This design was run with a modified .lib file in place of the original IHP SG13G2 PDK's. Gate delays, capacitances and power were changed (see the excerpt below), so these are not the results of the original IHP SG13G2. The PDK's .lef, .gds and wire RC files are unchanged.

File: src/rtl/reg_file_rd.sv
// Integer register file, read side: 32 x XLEN storage, two registered read
// ports, one write-back port and a per-register pending-write scoreboard that
// stalls decode while a source operand is still in flight.
// Optional feature: define RF_WRITE_BYPASS_EN to forward same-cycle write-back
// data to the read ports and release the stall in the write-back cycle.
module reg_file_rd #(
    parameter int unsigned XLEN = 32
) (
    input  logic            clk,
    input  logic            rst_n,
    input  logic            rd_en,
    input  logic [4:0]      rs1_addr,
    input  logic [4:0]      rs2_addr,
    output logic [XLEN-1:0] rs1_data,
    output logic [XLEN-1:0] rs2_data,
    output logic            rd_valid,
    output logic            stall,
    input  logic            sb_set,
    input  logic [4:0]      sb_addr,
    input  logic            wr_en,
    input  logic [4:0]      wr_addr,
    input  logic [XLEN-1:0] wr_data
);

    localparam int unsigned NREG = 32;

    logic [XLEN-1:0] regs_q [NREG];
    logic [XLEN-1:0] regs_d [NREG];
    logic [NREG-1:0] busy_q;
    logic [NREG-1:0] busy_d;
    logic [XLEN-1:0] rs1_data_q;
    logic [XLEN-1:0] rs1_data_d;
    logic [XLEN-1:0] rs2_data_q;
    logic [XLEN-1:0] rs2_data_d;
    logic            rd_valid_q;
    logic            rd_valid_d;

    logic            wr_hit;
    logic [XLEN-1:0] op1;
    logic [XLEN-1:0] op2;
    logic            accept;

    assign wr_hit = wr_en && (wr_addr != 5'd0);

    // Storage and scoreboard update; a same-cycle set beats the write-back clear
    always_comb begin
        regs_d = regs_q;
        busy_d = busy_q;
        if (wr_hit) begin
            regs_d[wr_addr] = wr_data;
            busy_d[wr_addr] = 1'b0;
        end
        if (sb_set && (sb_addr != 5'd0)) begin
            busy_d[sb_addr] = 1'b1;
        end
        regs_d[0] = '0;
        busy_d[0] = 1'b0;
    end

    // Operand selection and stall; looks only at current busy, never at sb_set
    always_comb begin
        op1   = regs_q[rs1_addr];
        op2   = regs_q[rs2_addr];
        stall = 1'b0;
`ifdef RF_WRITE_BYPASS_EN
        if (wr_hit && (wr_addr == rs1_addr)) begin
            op1 = wr_data;
        end
        if (wr_hit && (wr_addr == rs2_addr)) begin
            op2 = wr_data;
        end
        stall = rd_en &&
                ((busy_q[rs1_addr] && !(wr_en && (wr_addr == rs1_addr))) ||
                 (busy_q[rs2_addr] && !(wr_en && (wr_addr == rs2_addr))));
`else
        stall = rd_en && (busy_q[rs1_addr] || busy_q[rs2_addr]);
`endif
    end

    assign accept = rd_en && !stall;

    // Read port next state: load on accept, otherwise hold data and drop valid
    always_comb begin
        rs1_data_d = rs1_data_q;
        rs2_data_d = rs2_data_q;
        rd_valid_d = accept;
        if (accept) begin
            rs1_data_d = op1;
            rs2_data_d = op2;
        end
    end

    // State registers; reset drops all contents and pending busy bits
    always_ff @(posedge clk or negedge rst_n) begin
        if (!rst_n) begin
            for (int i = 0; i < int'(NREG); i++) begin
                regs_q[i] <= '0;
            end
            busy_q     <= '0;
            rs1_data_q <= '0;
            rs2_data_q <= '0;
            rd_valid_q <= 1'b0;
        end else begin
            regs_q     <= regs_d;
            busy_q     <= busy_d;
            rs1_data_q <= rs1_data_d;
            rs2_data_q <= rs2_data_d;
            rd_valid_q <= rd_valid_d;
        end
    end

    assign rs1_data = rs1_data_q;
    assign rs2_data = rs2_data_q;
    assign rd_valid = rd_valid_q;

endmodule

File: config.mk
export PLATFORM = ihp-sg13g2
export DESIGN_NAME = reg_file_rd
export DESIGN_NICKNAME = d
export VERILOG_FILES = /design/src/rtl/reg_file_rd.sv
export SDC_FILE = /design/constraint.sdc
export NUM_CORES = 2
export LEC_CHECK = 0
export ABC_AREA = 0
export BUFFER_PORTS_ARGS = -buffer_cell sg13g2_buf_4
export CORE_UTILIZATION = 62
export CTS_CLUSTER_DIAMETER = 50
export DETAILED_ROUTE_END_ITERATION = 16
export LIB_FILES = /design/modified/sg13g2_stdcell_typ_1p20V_25C.lib
export PLACE_DENSITY = 0.87
export SLEW_MARGIN = 20
export SYNTH_ARGS = -nofsm -noshare
export SYNTH_HDL_FRONTEND = slang
export SYNTH_SLANG_ARGS = --single-unit
File: constraint.sdc
create_clock -name clk -period 1.39 [get_ports clk]
set_input_delay 0.0695 -clock clk [delete_from_list [all_inputs] [get_ports clk]]
set_output_delay 0.0695 -clock clk [all_outputs]
set_load 0.1 [all_outputs]
File: ihp-sg13g2_excerpts/config.mk
# Excerpt of ihp-sg13g2/config.mk
# The design's config.mk overrides what is set with ?=.
export DONT_USE_CELLS += \
sg13g2_lgcp_1 \
sg13g2_sighold \
sg13g2_slgcp_1 \
sg13g2_dfrbp_2
export IO_PLACER_V ?= Metal2
export IO_PLACER_H ?= Metal3
export CORE_MARGIN ?= 17.5
export PLACE_DENSITY ?= 0.65
export MIN_ROUTING_LAYER    ?= Metal2
export MAX_ROUTING_LAYER    ?= Metal5
File: ihp-sg13g2_excerpts/tech.lef
# Excerpt of ihp-sg13g2/lef/sg13g2_tech.lef
LAYER Metal1
  TYPE ROUTING ;
  DIRECTION HORIZONTAL ;
  PITCH 0.42 ;
  WIDTH 0.16 ;
END Metal1
LAYER Metal2
  TYPE ROUTING ;
  DIRECTION VERTICAL ;
  PITCH 0.48 ;
  WIDTH 0.20 ;
END Metal2
LAYER Metal3
  TYPE ROUTING ;
  DIRECTION HORIZONTAL ;
  PITCH 0.42 ;
  WIDTH 0.20 ;
END Metal3
LAYER Metal4
  TYPE ROUTING ;
  DIRECTION VERTICAL ;
  PITCH 0.48 ;
  WIDTH 0.20 ;
END Metal4
LAYER Metal5
  TYPE ROUTING ;
  DIRECTION HORIZONTAL ;
  PITCH 0.42 ;
  WIDTH 0.20 ;
END Metal5
# Excerpt of ihp-sg13g2/lef/sg13g2_stdcell.lef
SITE CoreSite
  CLASS CORE ;
  SIZE 0.48 BY 3.78 ;
END CoreSite
File: ihp-sg13g2_excerpts/setRC.tcl
# Excerpt of ihp-sg13g2/setRC.tcl
# kohm/um and pF/um, for estimates until the routed wires are extracted.
set_layer_rc -layer Metal2 -resistance 2.53519E-03 -capacitance 1.69121E-04
set_layer_rc -layer Metal3 -resistance 1.54329E-03 -capacitance 1.82832E-04
set_layer_rc -layer Metal4 -resistance 6.31424E-04 -capacitance 1.66454E-04
set_layer_rc -layer Metal5 -resistance 6.84051E-04 -capacitance 8.57431E-05
set_wire_rc -signal -resistance 2.07259E-03 -capacitance 1.73072E-04
set_wire_rc -clock -resistance 2.48603E-03 -capacitance 1.44812E-04
File: ihp-sg13g2_excerpts/modified/cells.lib
/* Modified .lib (not the original IHP SG13G2 values) */
/* An excerpt, not the whole library; the values are the modified ones that the flow read. It holds,
   for a selection of cell families, the type with the most instances after synthesis. It also
   covers part of the worst setup path after synthesis. Delay tables are given for some arcs of that
   path, cut to the rows and columns near its slews and loads. Further tables are examples, with
   their first few index points only. Everything else is left out. */
/* /design/modified/sg13g2_stdcell_typ_1p20V_25C.lib (modified) */
library (sg13g2_stdcell_typ_1p20V_25C) {
  delay_model : table_lookup;
  capacitive_load_unit (1,pf);
  leakage_power_unit : "1pW";
  time_unit : "1ns";
  voltage_unit : "1V";
  nom_voltage : 1.2;
  power_lut_template (POWER_7x7ds1) {
    variable_1 : input_transition_time;
    variable_2 : total_output_net_capacitance;
  }
  lu_table_template (TIMING_DELAY_7x7ds1) {
    variable_1 : input_net_transition;
    variable_2 : total_output_net_capacitance;
  }
  power_lut_template (passive_POWER_7x1ds1) {
    variable_1 : input_transition_time;
  }
  cell (sg13g2_a22oi_1) {
    area : 10.8486;
    cell_leakage_power : 265.232;
    pin (Y) {
      direction : "output";
      function : "!((A1*A2)+(B1*B2))";
      max_capacitance : 0.3;
      timing () {
        related_pin : "A1";
        timing_sense : negative_unate;
        timing_type : combinational;
        cell_rise (TIMING_DELAY_7x7ds1) {
          index_1 ("0.0186, 0.0966");
          index_2 ("0.001, 0.0234");
          values ( \
            "0.0346082, 0.118752", \
            "0.0524979, 0.140068" \
          );
        }
      }
    }
    pin (A1) {
      direction : "input";
      capacitance : 0.00356915;
    }
    pin (A2) {
      direction : "input";
      capacitance : 0.00356004;
    }
    pin (B1) {
      direction : "input";
      capacitance : 0.00349355;
    }
    pin (B2) {
      direction : "input";
      capacitance : 0.0034677;
    }
  }
  cell (sg13g2_and2_1) {
    area : 9.072;
    cell_leakage_power : 268.34;
    pin (X) {
      direction : "output";
      function : "(A*B)";
      max_capacitance : 0.3;
      timing () {
        related_pin : "A";
        timing_sense : positive_unate;
        timing_type : combinational;
        cell_rise (TIMING_DELAY_7x7ds1) {
          index_1 ("0.0186, 0.0966, 0.174");
          index_2 ("0.001, 0.0234");
          values ( \
            "0.0556899, 0.113469", \
            "0.0827292, 0.141326", \
            "0.100473, 0.159764" \
          );
        }
      }
    }
    pin (A) {
      direction : "input";
      capacitance : 0.00256799;
    }
    pin (B) {
      direction : "input";
      capacitance : 0.00256148;
    }
  }
  cell (sg13g2_buf_16) {
    area : 45.36;
    pin (X) {
      direction : "output";
      function : "A";
      max_capacitance : 4.8;
      timing () {
        related_pin : "A";
        timing_sense : positive_unate;
        timing_type : combinational;
        cell_rise (TIMING_DELAY_7x7ds1) {
          index_1 ("0.0186, 0.0966, 0.174");
          index_2 ("0.001, 0.3744");
          values ( \
            "0.0509323, 0.118247", \
            "0.0851851, 0.153586", \
            "0.107404, 0.177639" \
          );
        }
      }
    }
    pin (A) {
      direction : "input";
      capacitance : 0.0170499;
    }
  }
  cell (sg13g2_buf_2) {
    area : 9.072;
    cell_leakage_power : 370.352;
    pin (X) {
      direction : "output";
      function : "A";
      max_capacitance : 0.6;
    }
    pin (A) {
      direction : "input";
      capacitance : 0.00261926;
    }
  }
  cell (sg13g2_buf_4) {
    area : 14.5152;
    pin (X) {
      direction : "output";
      function : "A";
      max_capacitance : 1.2;
      timing () {
        related_pin : "A";
        timing_sense : positive_unate;
        timing_type : combinational;
        cell_rise (TIMING_DELAY_7x7ds1) {
          index_1 ("0.0186, 0.0966");
          index_2 ("0.001, 0.0936");
          values ( \
            "0.0644851, 0.13329", \
            "0.102431, 0.172312" \
          );
        }
      }
    }
    pin (A) {
      direction : "input";
      capacitance : 0.00370215;
    }
  }
  cell (sg13g2_dfrbpq_1) {
    area : 48.9888;
    cell_leakage_power : 653.46;
    pin (Q) {
      direction : "output";
      function : "IQ";
      max_capacitance : 0.3;
      timing () {
        related_pin : "CLK";
        timing_sense : non_unate;
        timing_type : rising_edge;
        cell_rise (TIMING_DELAY_7x7ds1) {
          index_1 ("0.0186, 0.0966");
          index_2 ("0.001, 0.0234, 0.039");
          values ( \
            "0.131302, 0.186107, 0.222492", \
            "0.162862, 0.21815, 0.254633" \
          );
        }
      }
    }
    pin (CLK) {
      direction : "input";
      capacitance : 0.00285277;
      internal_power () {
        rise_power (passive_POWER_7x1ds1) {
          index_1 ("0.0186, 0.0966");
          values ( \
            "0.00740136, 0.00714254" \
          );
        }
      }
    }
    pin (D) {
      direction : "input";
      capacitance : 0.00146221;
    }
    pin (RESET_B) {
      direction : "input";
      capacitance : 0.00523926;
    }
    ff (IQ,IQN) {
      clear : "RESET_B'";
      clocked_on : "CLK";
      next_state : "D";
    }
  }
  cell (sg13g2_inv_1) {
    area : 5.4432;
    cell_leakage_power : 78.124;
    pin (Y) {
      direction : "output";
      function : "!(A)";
      max_capacitance : 0.3;
      timing () {
        related_pin : "A";
        timing_sense : negative_unate;
        timing_type : combinational;
        cell_rise (TIMING_DELAY_7x7ds1) {
          index_1 ("0.0186, 0.0966");
          index_2 ("0.001, 0.0234");
          values ( \
            "0.0191252, 0.0789541", \
            "0.0370451, 0.118462" \
          );
        }
      }
    }
    pin (A) {
      direction : "input";
      capacitance : 0.00309685;
    }
  }
  cell (sg13g2_mux2_1) {
    area : 18.144;
    cell_leakage_power : 428.63;
    pin (X) {
      direction : "output";
      function : "(!S*A0)+(S*A1)";
      max_capacitance : 0.3;
      internal_power () {
        related_pin : "S";
        rise_power (POWER_7x7ds1) {
          index_1 ("0.0186, 0.0966");
          index_2 ("0.001, 0.0234, 0.039");
          values ( \
            "0.00553683, 0.005769, 0.00578577", \
            "0.00548111, 0.00570151, 0.00573713" \
          );
        }
      }
    }
    pin (A0) {
      direction : "input";
      capacitance : 0.0035313;
    }
    pin (A1) {
      direction : "input";
      capacitance : 0.00366345;
    }
    pin (S) {
      direction : "input";
      capacitance : 0.00641389;
    }
  }
  cell (sg13g2_mux4_1) {
    area : 38.1024;
    pin (X) {
      direction : "output";
      function : "(A0*(!S0*!S1))+(A1*(S0*!S1))+(A2*(!S0*S1))+(A3*(S0*S1))";
      max_capacitance : 0.3;
      timing () {
        related_pin : "A1";
        timing_sense : positive_unate;
        timing_type : combinational;
        cell_fall (TIMING_DELAY_7x7ds1) {
          index_1 ("0.0186, 0.0966");
          index_2 ("0.001, 0.0234");
          values ( \
            "0.161784, 0.241322", \
            "0.192336, 0.271941" \
          );
        }
      }
    }
    pin (A0) {
      direction : "input";
      capacitance : 0.00353365;
    }
    pin (A1) {
      direction : "input";
      capacitance : 0.00350487;
    }
    pin (A2) {
      direction : "input";
      capacitance : 0.00353193;
    }
    pin (A3) {
      direction : "input";
      capacitance : 0.00361037;
    }
    pin (S0) {
      direction : "input";
      capacitance : 0.010476;
    }
    pin (S1) {
      direction : "input";
      capacitance : 0.00637292;
    }
  }
  cell (sg13g2_nand2_1) {
    area : 7.2576;
    cell_leakage_power : 151.929;
    pin (Y) {
      direction : "output";
      function : "!(A*B)";
      max_capacitance : 0.3;
    }
    pin (A) {
      direction : "input";
      capacitance : 0.00354969;
    }
    pin (B) {
      direction : "input";
      capacitance : 0.00366309;
    }
  }
  cell (sg13g2_nand4_1) {
    area : 10.8864;
    pin (Y) {
      direction : "output";
      function : "!(A*B*C*D)";
      max_capacitance : 0.3;
      timing () {
        related_pin : "B";
        timing_sense : negative_unate;
        timing_type : combinational;
        cell_rise (TIMING_DELAY_7x7ds1) {
          index_1 ("0.0186, 0.0966");
          index_2 ("0.001, 0.0234");
          values ( \
            "0.0268693, 0.0814048", \
            "0.0515028, 0.118828" \
          );
        }
      }
    }
    pin (A) {
      direction : "input";
      capacitance : 0.00353137;
    }
    pin (B) {
      direction : "input";
      capacitance : 0.00370272;
    }
    pin (C) {
      direction : "input";
      capacitance : 0.00372576;
    }
    pin (D) {
      direction : "input";
      capacitance : 0.00368919;
    }
  }
  cell (sg13g2_nor2_1) {
    area : 7.2576;
    cell_leakage_power : 103.654;
    pin (Y) {
      direction : "output";
      function : "!(A+B)";
      max_capacitance : 0.3;
    }
    pin (A) {
      direction : "input";
      capacitance : 0.00364882;
    }
    pin (B) {
      direction : "input";
      capacitance : 0.00350287;
    }
  }
  cell (sg13g2_nor2b_2) {
    area : 12.7008;
    pin (Y) {
      direction : "output";
      function : "!(A+!B_N)";
      max_capacitance : 0.6;
      timing () {
        related_pin : "B_N";
        timing_sense : positive_unate;
        timing_type : combinational;
        cell_fall (TIMING_DELAY_7x7ds1) {
          index_1 ("0.0186, 0.0966, 0.174");
          index_2 ("0.001, 0.0468");
          values ( \
            "0.0742526, 0.137564", \
            "0.11325, 0.177674", \
            "0.139371, 0.205274" \
          );
        }
      }
    }
    pin (A) {
      direction : "input";
      capacitance : 0.00680598;
    }
    pin (B_N) {
      direction : "input";
      capacitance : 0.00321656;
    }
  }
  cell (sg13g2_o21ai_1) {
    area : 9.072;
    cell_leakage_power : 139.304;
    pin (Y) {
      direction : "output";
      function : "!((A1+A2)*B1)";
      max_capacitance : 0.3;
      timing () {
        related_pin : "A1";
        timing_sense : negative_unate;
        timing_type : combinational;
        cell_rise (TIMING_DELAY_7x7ds1) {
          index_1 ("0.0186, 0.0966");
          index_2 ("0.001, 0.0234, 0.039");
          values ( \
            "0.0461206, 0.154303, 0.228379", \
            "0.0657903, 0.176662, 0.250934" \
          );
        }
      }
      internal_power () {
        related_pin : "B1";
        rise_power (POWER_7x7ds1) {
          index_1 ("0.0186, 0.0966, 0.174");
          index_2 ("0.001, 0.0234");
          values ( \
            "0.00113925, 0.00148473", \
            "0.00103608, 0.00132595", \
            "0.00113583, 0.00122864" \
          );
        }
      }
    }
    pin (A1) {
      direction : "input";
      capacitance : 0.00384357;
    }
    pin (A2) {
      direction : "input";
      capacitance : 0.00380828;
    }
    pin (B1) {
      direction : "input";
      capacitance : 0.00365898;
    }
  }
  cell (sg13g2_or2_1) {
    area : 9.072;
    cell_leakage_power : 229.79;
    pin (X) {
      direction : "output";
      function : "(A+B)";
      max_capacitance : 0.3;
    }
    pin (A) {
      direction : "input";
      capacitance : 0.00360437;
    }
    pin (B) {
      direction : "input";
      capacitance : 0.0033538;
    }
  }
  cell (sg13g2_or3_1) {
    area : 12.7008;
    pin (X) {
      direction : "output";
      function : "(A+B+C)";
      max_capacitance : 0.3;
      timing () {
        related_pin : "A";
        timing_sense : positive_unate;
        timing_type : combinational;
        cell_fall (TIMING_DELAY_7x7ds1) {
          index_1 ("0.0186, 0.0966");
          index_2 ("0.001, 0.0234");
          values ( \
            "0.134295, 0.209988", \
            "0.161573, 0.237423" \
          );
        }
      }
    }
    pin (A) {
      direction : "input";
      capacitance : 0.00378758;
    }
    pin (B) {
      direction : "input";
      capacitance : 0.00369034;
    }
    pin (C) {
      direction : "input";
      capacitance : 0.0035085;
    }
  }
}
(results with the modified .lib)
The excerpt's cells in the synthesized netlist
- instances and area (library cell ; number ; area of all instances (µm²)):
    mux2_1 ; 1410 ; 25583.0
    dfrbpq_1 ; 1088 ; 53299.8
    mux4_1 ; 297 ; 11316.4
    o21ai_1 ; 275 ; 2494.8
    nor2_1 ; 230 ; 1669.2
    buf_2 ; 224 ; 2032.1
    nand2_1 ; 153 ; 1110.4
    a22oi_1 ; 127 ; 1377.8
    buf_4 ; 87 ; 1262.8
    and2_1 ; 9 ; 81.6
    or2_1 ; 9 ; 81.6
    buf_16 ; 8 ; 362.9
    inv_1 ; 6 ; 32.7
    nand4_1 ; 3 ; 32.7
    nor2b_2 ; 2 ; 25.4
    or3_1 ; 2 ; 25.4
    types not in the excerpt (14) ; 627 ; 6109.1
    total ; 4557 ; 106897.8

Cell delays on the worst setup path before layout
Ideal clock, no wire load.
- kind: input port to flip-flop
- arrival at the input port: 0.0695 ns
- arcs (library cell ; pins ; edges ; input slew (ns) ; load (pF) ; cell delay (ns) ; arrival at the output (ns)):
    buf_16 ; A->X ; fall->fall ; 0.0000 ; 0.0462 ; 0.0567 ; 0.1262
    nor2b_2 ; B_N->Y ; fall->fall ; 0.0218 ; 0.0084 ; 0.0861 ; 0.2123
    buf_8 ; A->X ; fall->fall ; 0.0328 ; 0.0317 ; 0.0734 ; 0.2857
    nor2b_2 ; B_N->Y ; fall->fall ; 0.0253 ; 0.0038 ; 0.0815 ; 0.3672
    or3_1 ; A->X ; fall->fall ; 0.0255 ; 0.0034 ; 0.1450 ; 0.5122
    mux4_1 ; A1->X ; fall->fall ; 0.0362 ; 0.0071 ; 0.1903 ; 0.7024
    nand4_1 ; B->Y ; fall->rise ; 0.0510 ; 0.0039 ; 0.0447 ; 0.7472
    buf_4 ; A->X ; rise->rise ; 0.0404 ; 0.0260 ; 0.0938 ; 0.8410
    buf_16 ; A->X ; rise->rise ; 0.0397 ; 0.1190 ; 0.0816 ; 0.9225
    buf_16 ; A->X ; rise->rise ; 0.0400 ; 0.0647 ; 0.0719 ; 0.9944
    mux2_1 ; S->X ; rise->fall ; 0.0281 ; 0.0015 ; 0.1440 ; 1.1384
- arrival time: 1.1384 ns
- required time: 1.2848 ns
- setup slack: 0.1463 ns

(results with the modified .lib)
==> results.yml <==
status:
  status: "finished, violations left"
  violations: "max-fanout violations, negative setup slack"
place:
  gp_congestion: 0.552
  dpl.hpwl_mm: 210
  port-buffer-count: 122
  post-place-cells: 5284
grt:
  grt-ovfl-total: 0
  track_usage_pct: 19.5
  grt_max_degree: 17
  antenna_found_initial: 2
  grt_pass1_vias: 46600
  grt_pass1_wl_mm: 439
logic_synthesis:
  ys_warn_count: 1
  synth_largest_area_cell: "dfrbpq_1"
  yosys.area.top_type_share_pct: 49.9
  ys_top_cells_by_area: "dfrbpq_1 50%, mux2_1 24%, mux4_1 11%, o21ai_1 2.3%, buf_2 1.9%"
  yosysMostFrequentCell: "mux2_1"
  synth_seq_area_share_pct: 49.9
  netlist_instances: 4557
  syn_area_um2: 107000
  syn_nets: 4614
  synthFlopType: "dfrbpq_1"
  yosys-top-cells-count: "1410 x mux2_1, 1088 x dfrbpq_1, 297 x mux4_1"
  yosys.cell_types.count: 30
  syn_avg_cell_area_um2: 23.5
  ys_ff_latch: 1088
sta:
  min_period_over_period_pct: 109
  rsz0062_at_grt: "true"
  hold_viol_final: 0
  slew_headroom_pct: 86.8
  maxSlewViolCount: 0
  worst_slew_pin_slew_ps: 331
  finalClockSkew_ps: 13.5
  drv_fanout: 1
  setup_slack_ps: -128
  fmax_mhz: 659
  fin_crit_ps: 1520
  setup_viol: 44
detailed_routing:
  routed_wire_length_per_instance_um: 57.1
  ant_nets: 0
  drt_iter0_drc: 5976
  viasPerCell: 8.88
  drtPass1Iterations: 7
  dr_total_vias: 49700
  drt_wl_total_mm: 320
  drc: 0
worst_setup_path:
  slowest_delay_ps: 180
  reg2reg_to: "rs2_data[29]"
  cp.required_ps: 1320
  critPathTopFamily: "multiplexers"
  path_cells: "buf_1 > mux2_1 > a22oi_1 > and2_1 > mux4_1 > buf_1 > nand3_1 > and2_1 > buf_8"
  worstPathMaxFanout: 2
  cp-end-kind: "output pin"
  r2r_slack_ps: -30
  rr_worst_depth: 11
  timing.critical_path.buf_inv: 3
  critical_path_class: "flip-flop to output pin"
  r2r-start: "busy_q[17]"
  worstSetupStartpointType: "flip-flop"
  crit_arrival_ps: 1450
  crit_start: "busy_q[17]"
  slowest_stage: "mux4_1"
floorplan:
  start_util_pct: 62.6
  chipWidth_um: 450
  n_tap_cell: 0
  ios: 123
  dieArea_um2: 203000
  rows: 109
  die_h_um: 450
  coreArea_um2: 171000
pwr:
  power_frac_seq_pct: 48.9
  power.total_mw: 79.2
  powerDensity_nw_per_um2: 621
  vdd_drop_max_mv: 11.5
  clkPwrFrac_pct: 32.9
  p_comb_share_pct: 18.2
  power_switching_share_pct: 31.5
  power.internal_mw: 54.2
  p_leak_nw: 6590
  net-switching-power_mw: 25.0
cells_and_area:
  syn_to_final_growth_pct: 19.2
  final_nets: 5596
  drive_above_1_share_pct: 17.1
  final_cells: 5601
cts:
  clk_latency_ps: 380
  cts.sink_count: 1088
  clk_pin_slew_ps: 20
  numCtsBuffers: 202
  cts_root_buf: "buf_16"
  ctsHtreeMaxLevel: 5
  cts_tree: "done"
  clock_path_buffers: 4
hold_path:
  hold_class: "input port to flip-flop"
  worstHoldStart: "wr_addr[0]"
  hold_path_end: "busy_q[23]"
  min_path_cells: 5
run:
  maxCapViolCount: 0
-- area by class of cell --
class | instances | area [µm²]
diodes | 1 | 5.44
clock buffers | 224 | 9900
clock inverters | 41 | 276
fillers | 5500 | 43400
inverters | 9 | 54.4
multi-input cells | 2918 | 47900
flip-flops and latches | 1088 | 53300
repair buffers | 1320 | 16000
-- power groups by stage --
stage	Combinational [mW]	Sequential, mW	Clock [mW]
after floorplan	6.89	39.2	0
after global placement	12.7	38.0	0
after detailed placement	13.1	38.2	0
after CTS	13.8	38.4	25.4
after global routing	15.0	39.0	26.8
final	14.4	38.7	26.0
-- per-stage QoR --
step / utilization [%] / hold WS, ps / TNS (ps) / area, µm² / setup slack, ps
floorplan: - / 151 / 0 / 107000 / 146
global placement: 68.0 / 237 / -9860 / 116000 / -189
detailed placement: 68.0 / 244 / -10660 / 116000 / -209
CTS: 74.4 / 22.5 / -170 / 127000 / -170
global route: 74.6 / 49.0 / -3140 / 127000 / -203
finish: 74.6 / 82.4 / -618 / 127000 / -128
-- registers in the layout (all words and copies together) (netlist names) --
signal    flops
rs2_data     32
rs1_data     32
rd_valid      1
busy_q       31
regs_q      992
-- worst min-delay path: cells and delay by family --
family,cells,cell delay [ps]
AOI/OAI and AO/OA,2,100
and+or+nand+nor,1,40
buffers and inverters,2,200
-- metal layers --
layer   vias up  track usage [%]  wire, µm  share of wire, %
Metal1    20000                -         -                 -
Metal2    24400             45.8    139000                43
Metal3     5045             28.5    130000                41
Metal4      231             5.59     48900                15
Metal5        -            0.156      2160              0.68
-- worst max-delay path by stage --
stage | end | cells after the start | slack [ps]
after global placement | rs1_data[22] | 10 | -190
after CTS | stall | 8 | -170
after detailed placement | rs1_data[3] | 10 | -210
after global routing | stall | 9 | -200
after floorplan | rs1_data[0] | 11 | 150
final | stall | 9 | -130
-- placed cells by master, fill, tap and decap left out, drive strengths merged --
master       count
and2             9
nand3           48
dfrbpq        1088
nand4            3
nor4            42
or4              5
and4             1
mux4           297
or3              2
dlygate4sd3     43
antennanp        1
a21oi           46
nand3b           5
a22oi          127
nor3            31
mux2          1410
buf           1501
inv             50
or2              9
a221oi          59
nor2           230
nand2          153
o21ai          275
nor2b           27
nand2b         139
-- what timing repair did --
item	CTS	global route
gates resized for setup	12	25
hold buffers	43	0
setup endpoints to repair	66	34
hold endpoints to repair	260	0
setup buffers	3	5
pin swaps	4	3
-- cells by family (layout without fill, tap and decap cells) --
kind of cell           count (synthesis)  count (layout)  synth area share, %
flip-flops                          1088            1088                 49.9
AO/OA/AOI/OAI                        507             507                 4.81
buffers and inverters                551            1594                 5.34
multiplexers                        1707            1707                 34.5
AND/OR/NAND/NOR                      704             704                 5.47
other                                  0               1                    0
Power figures use the tool's default switching activity.
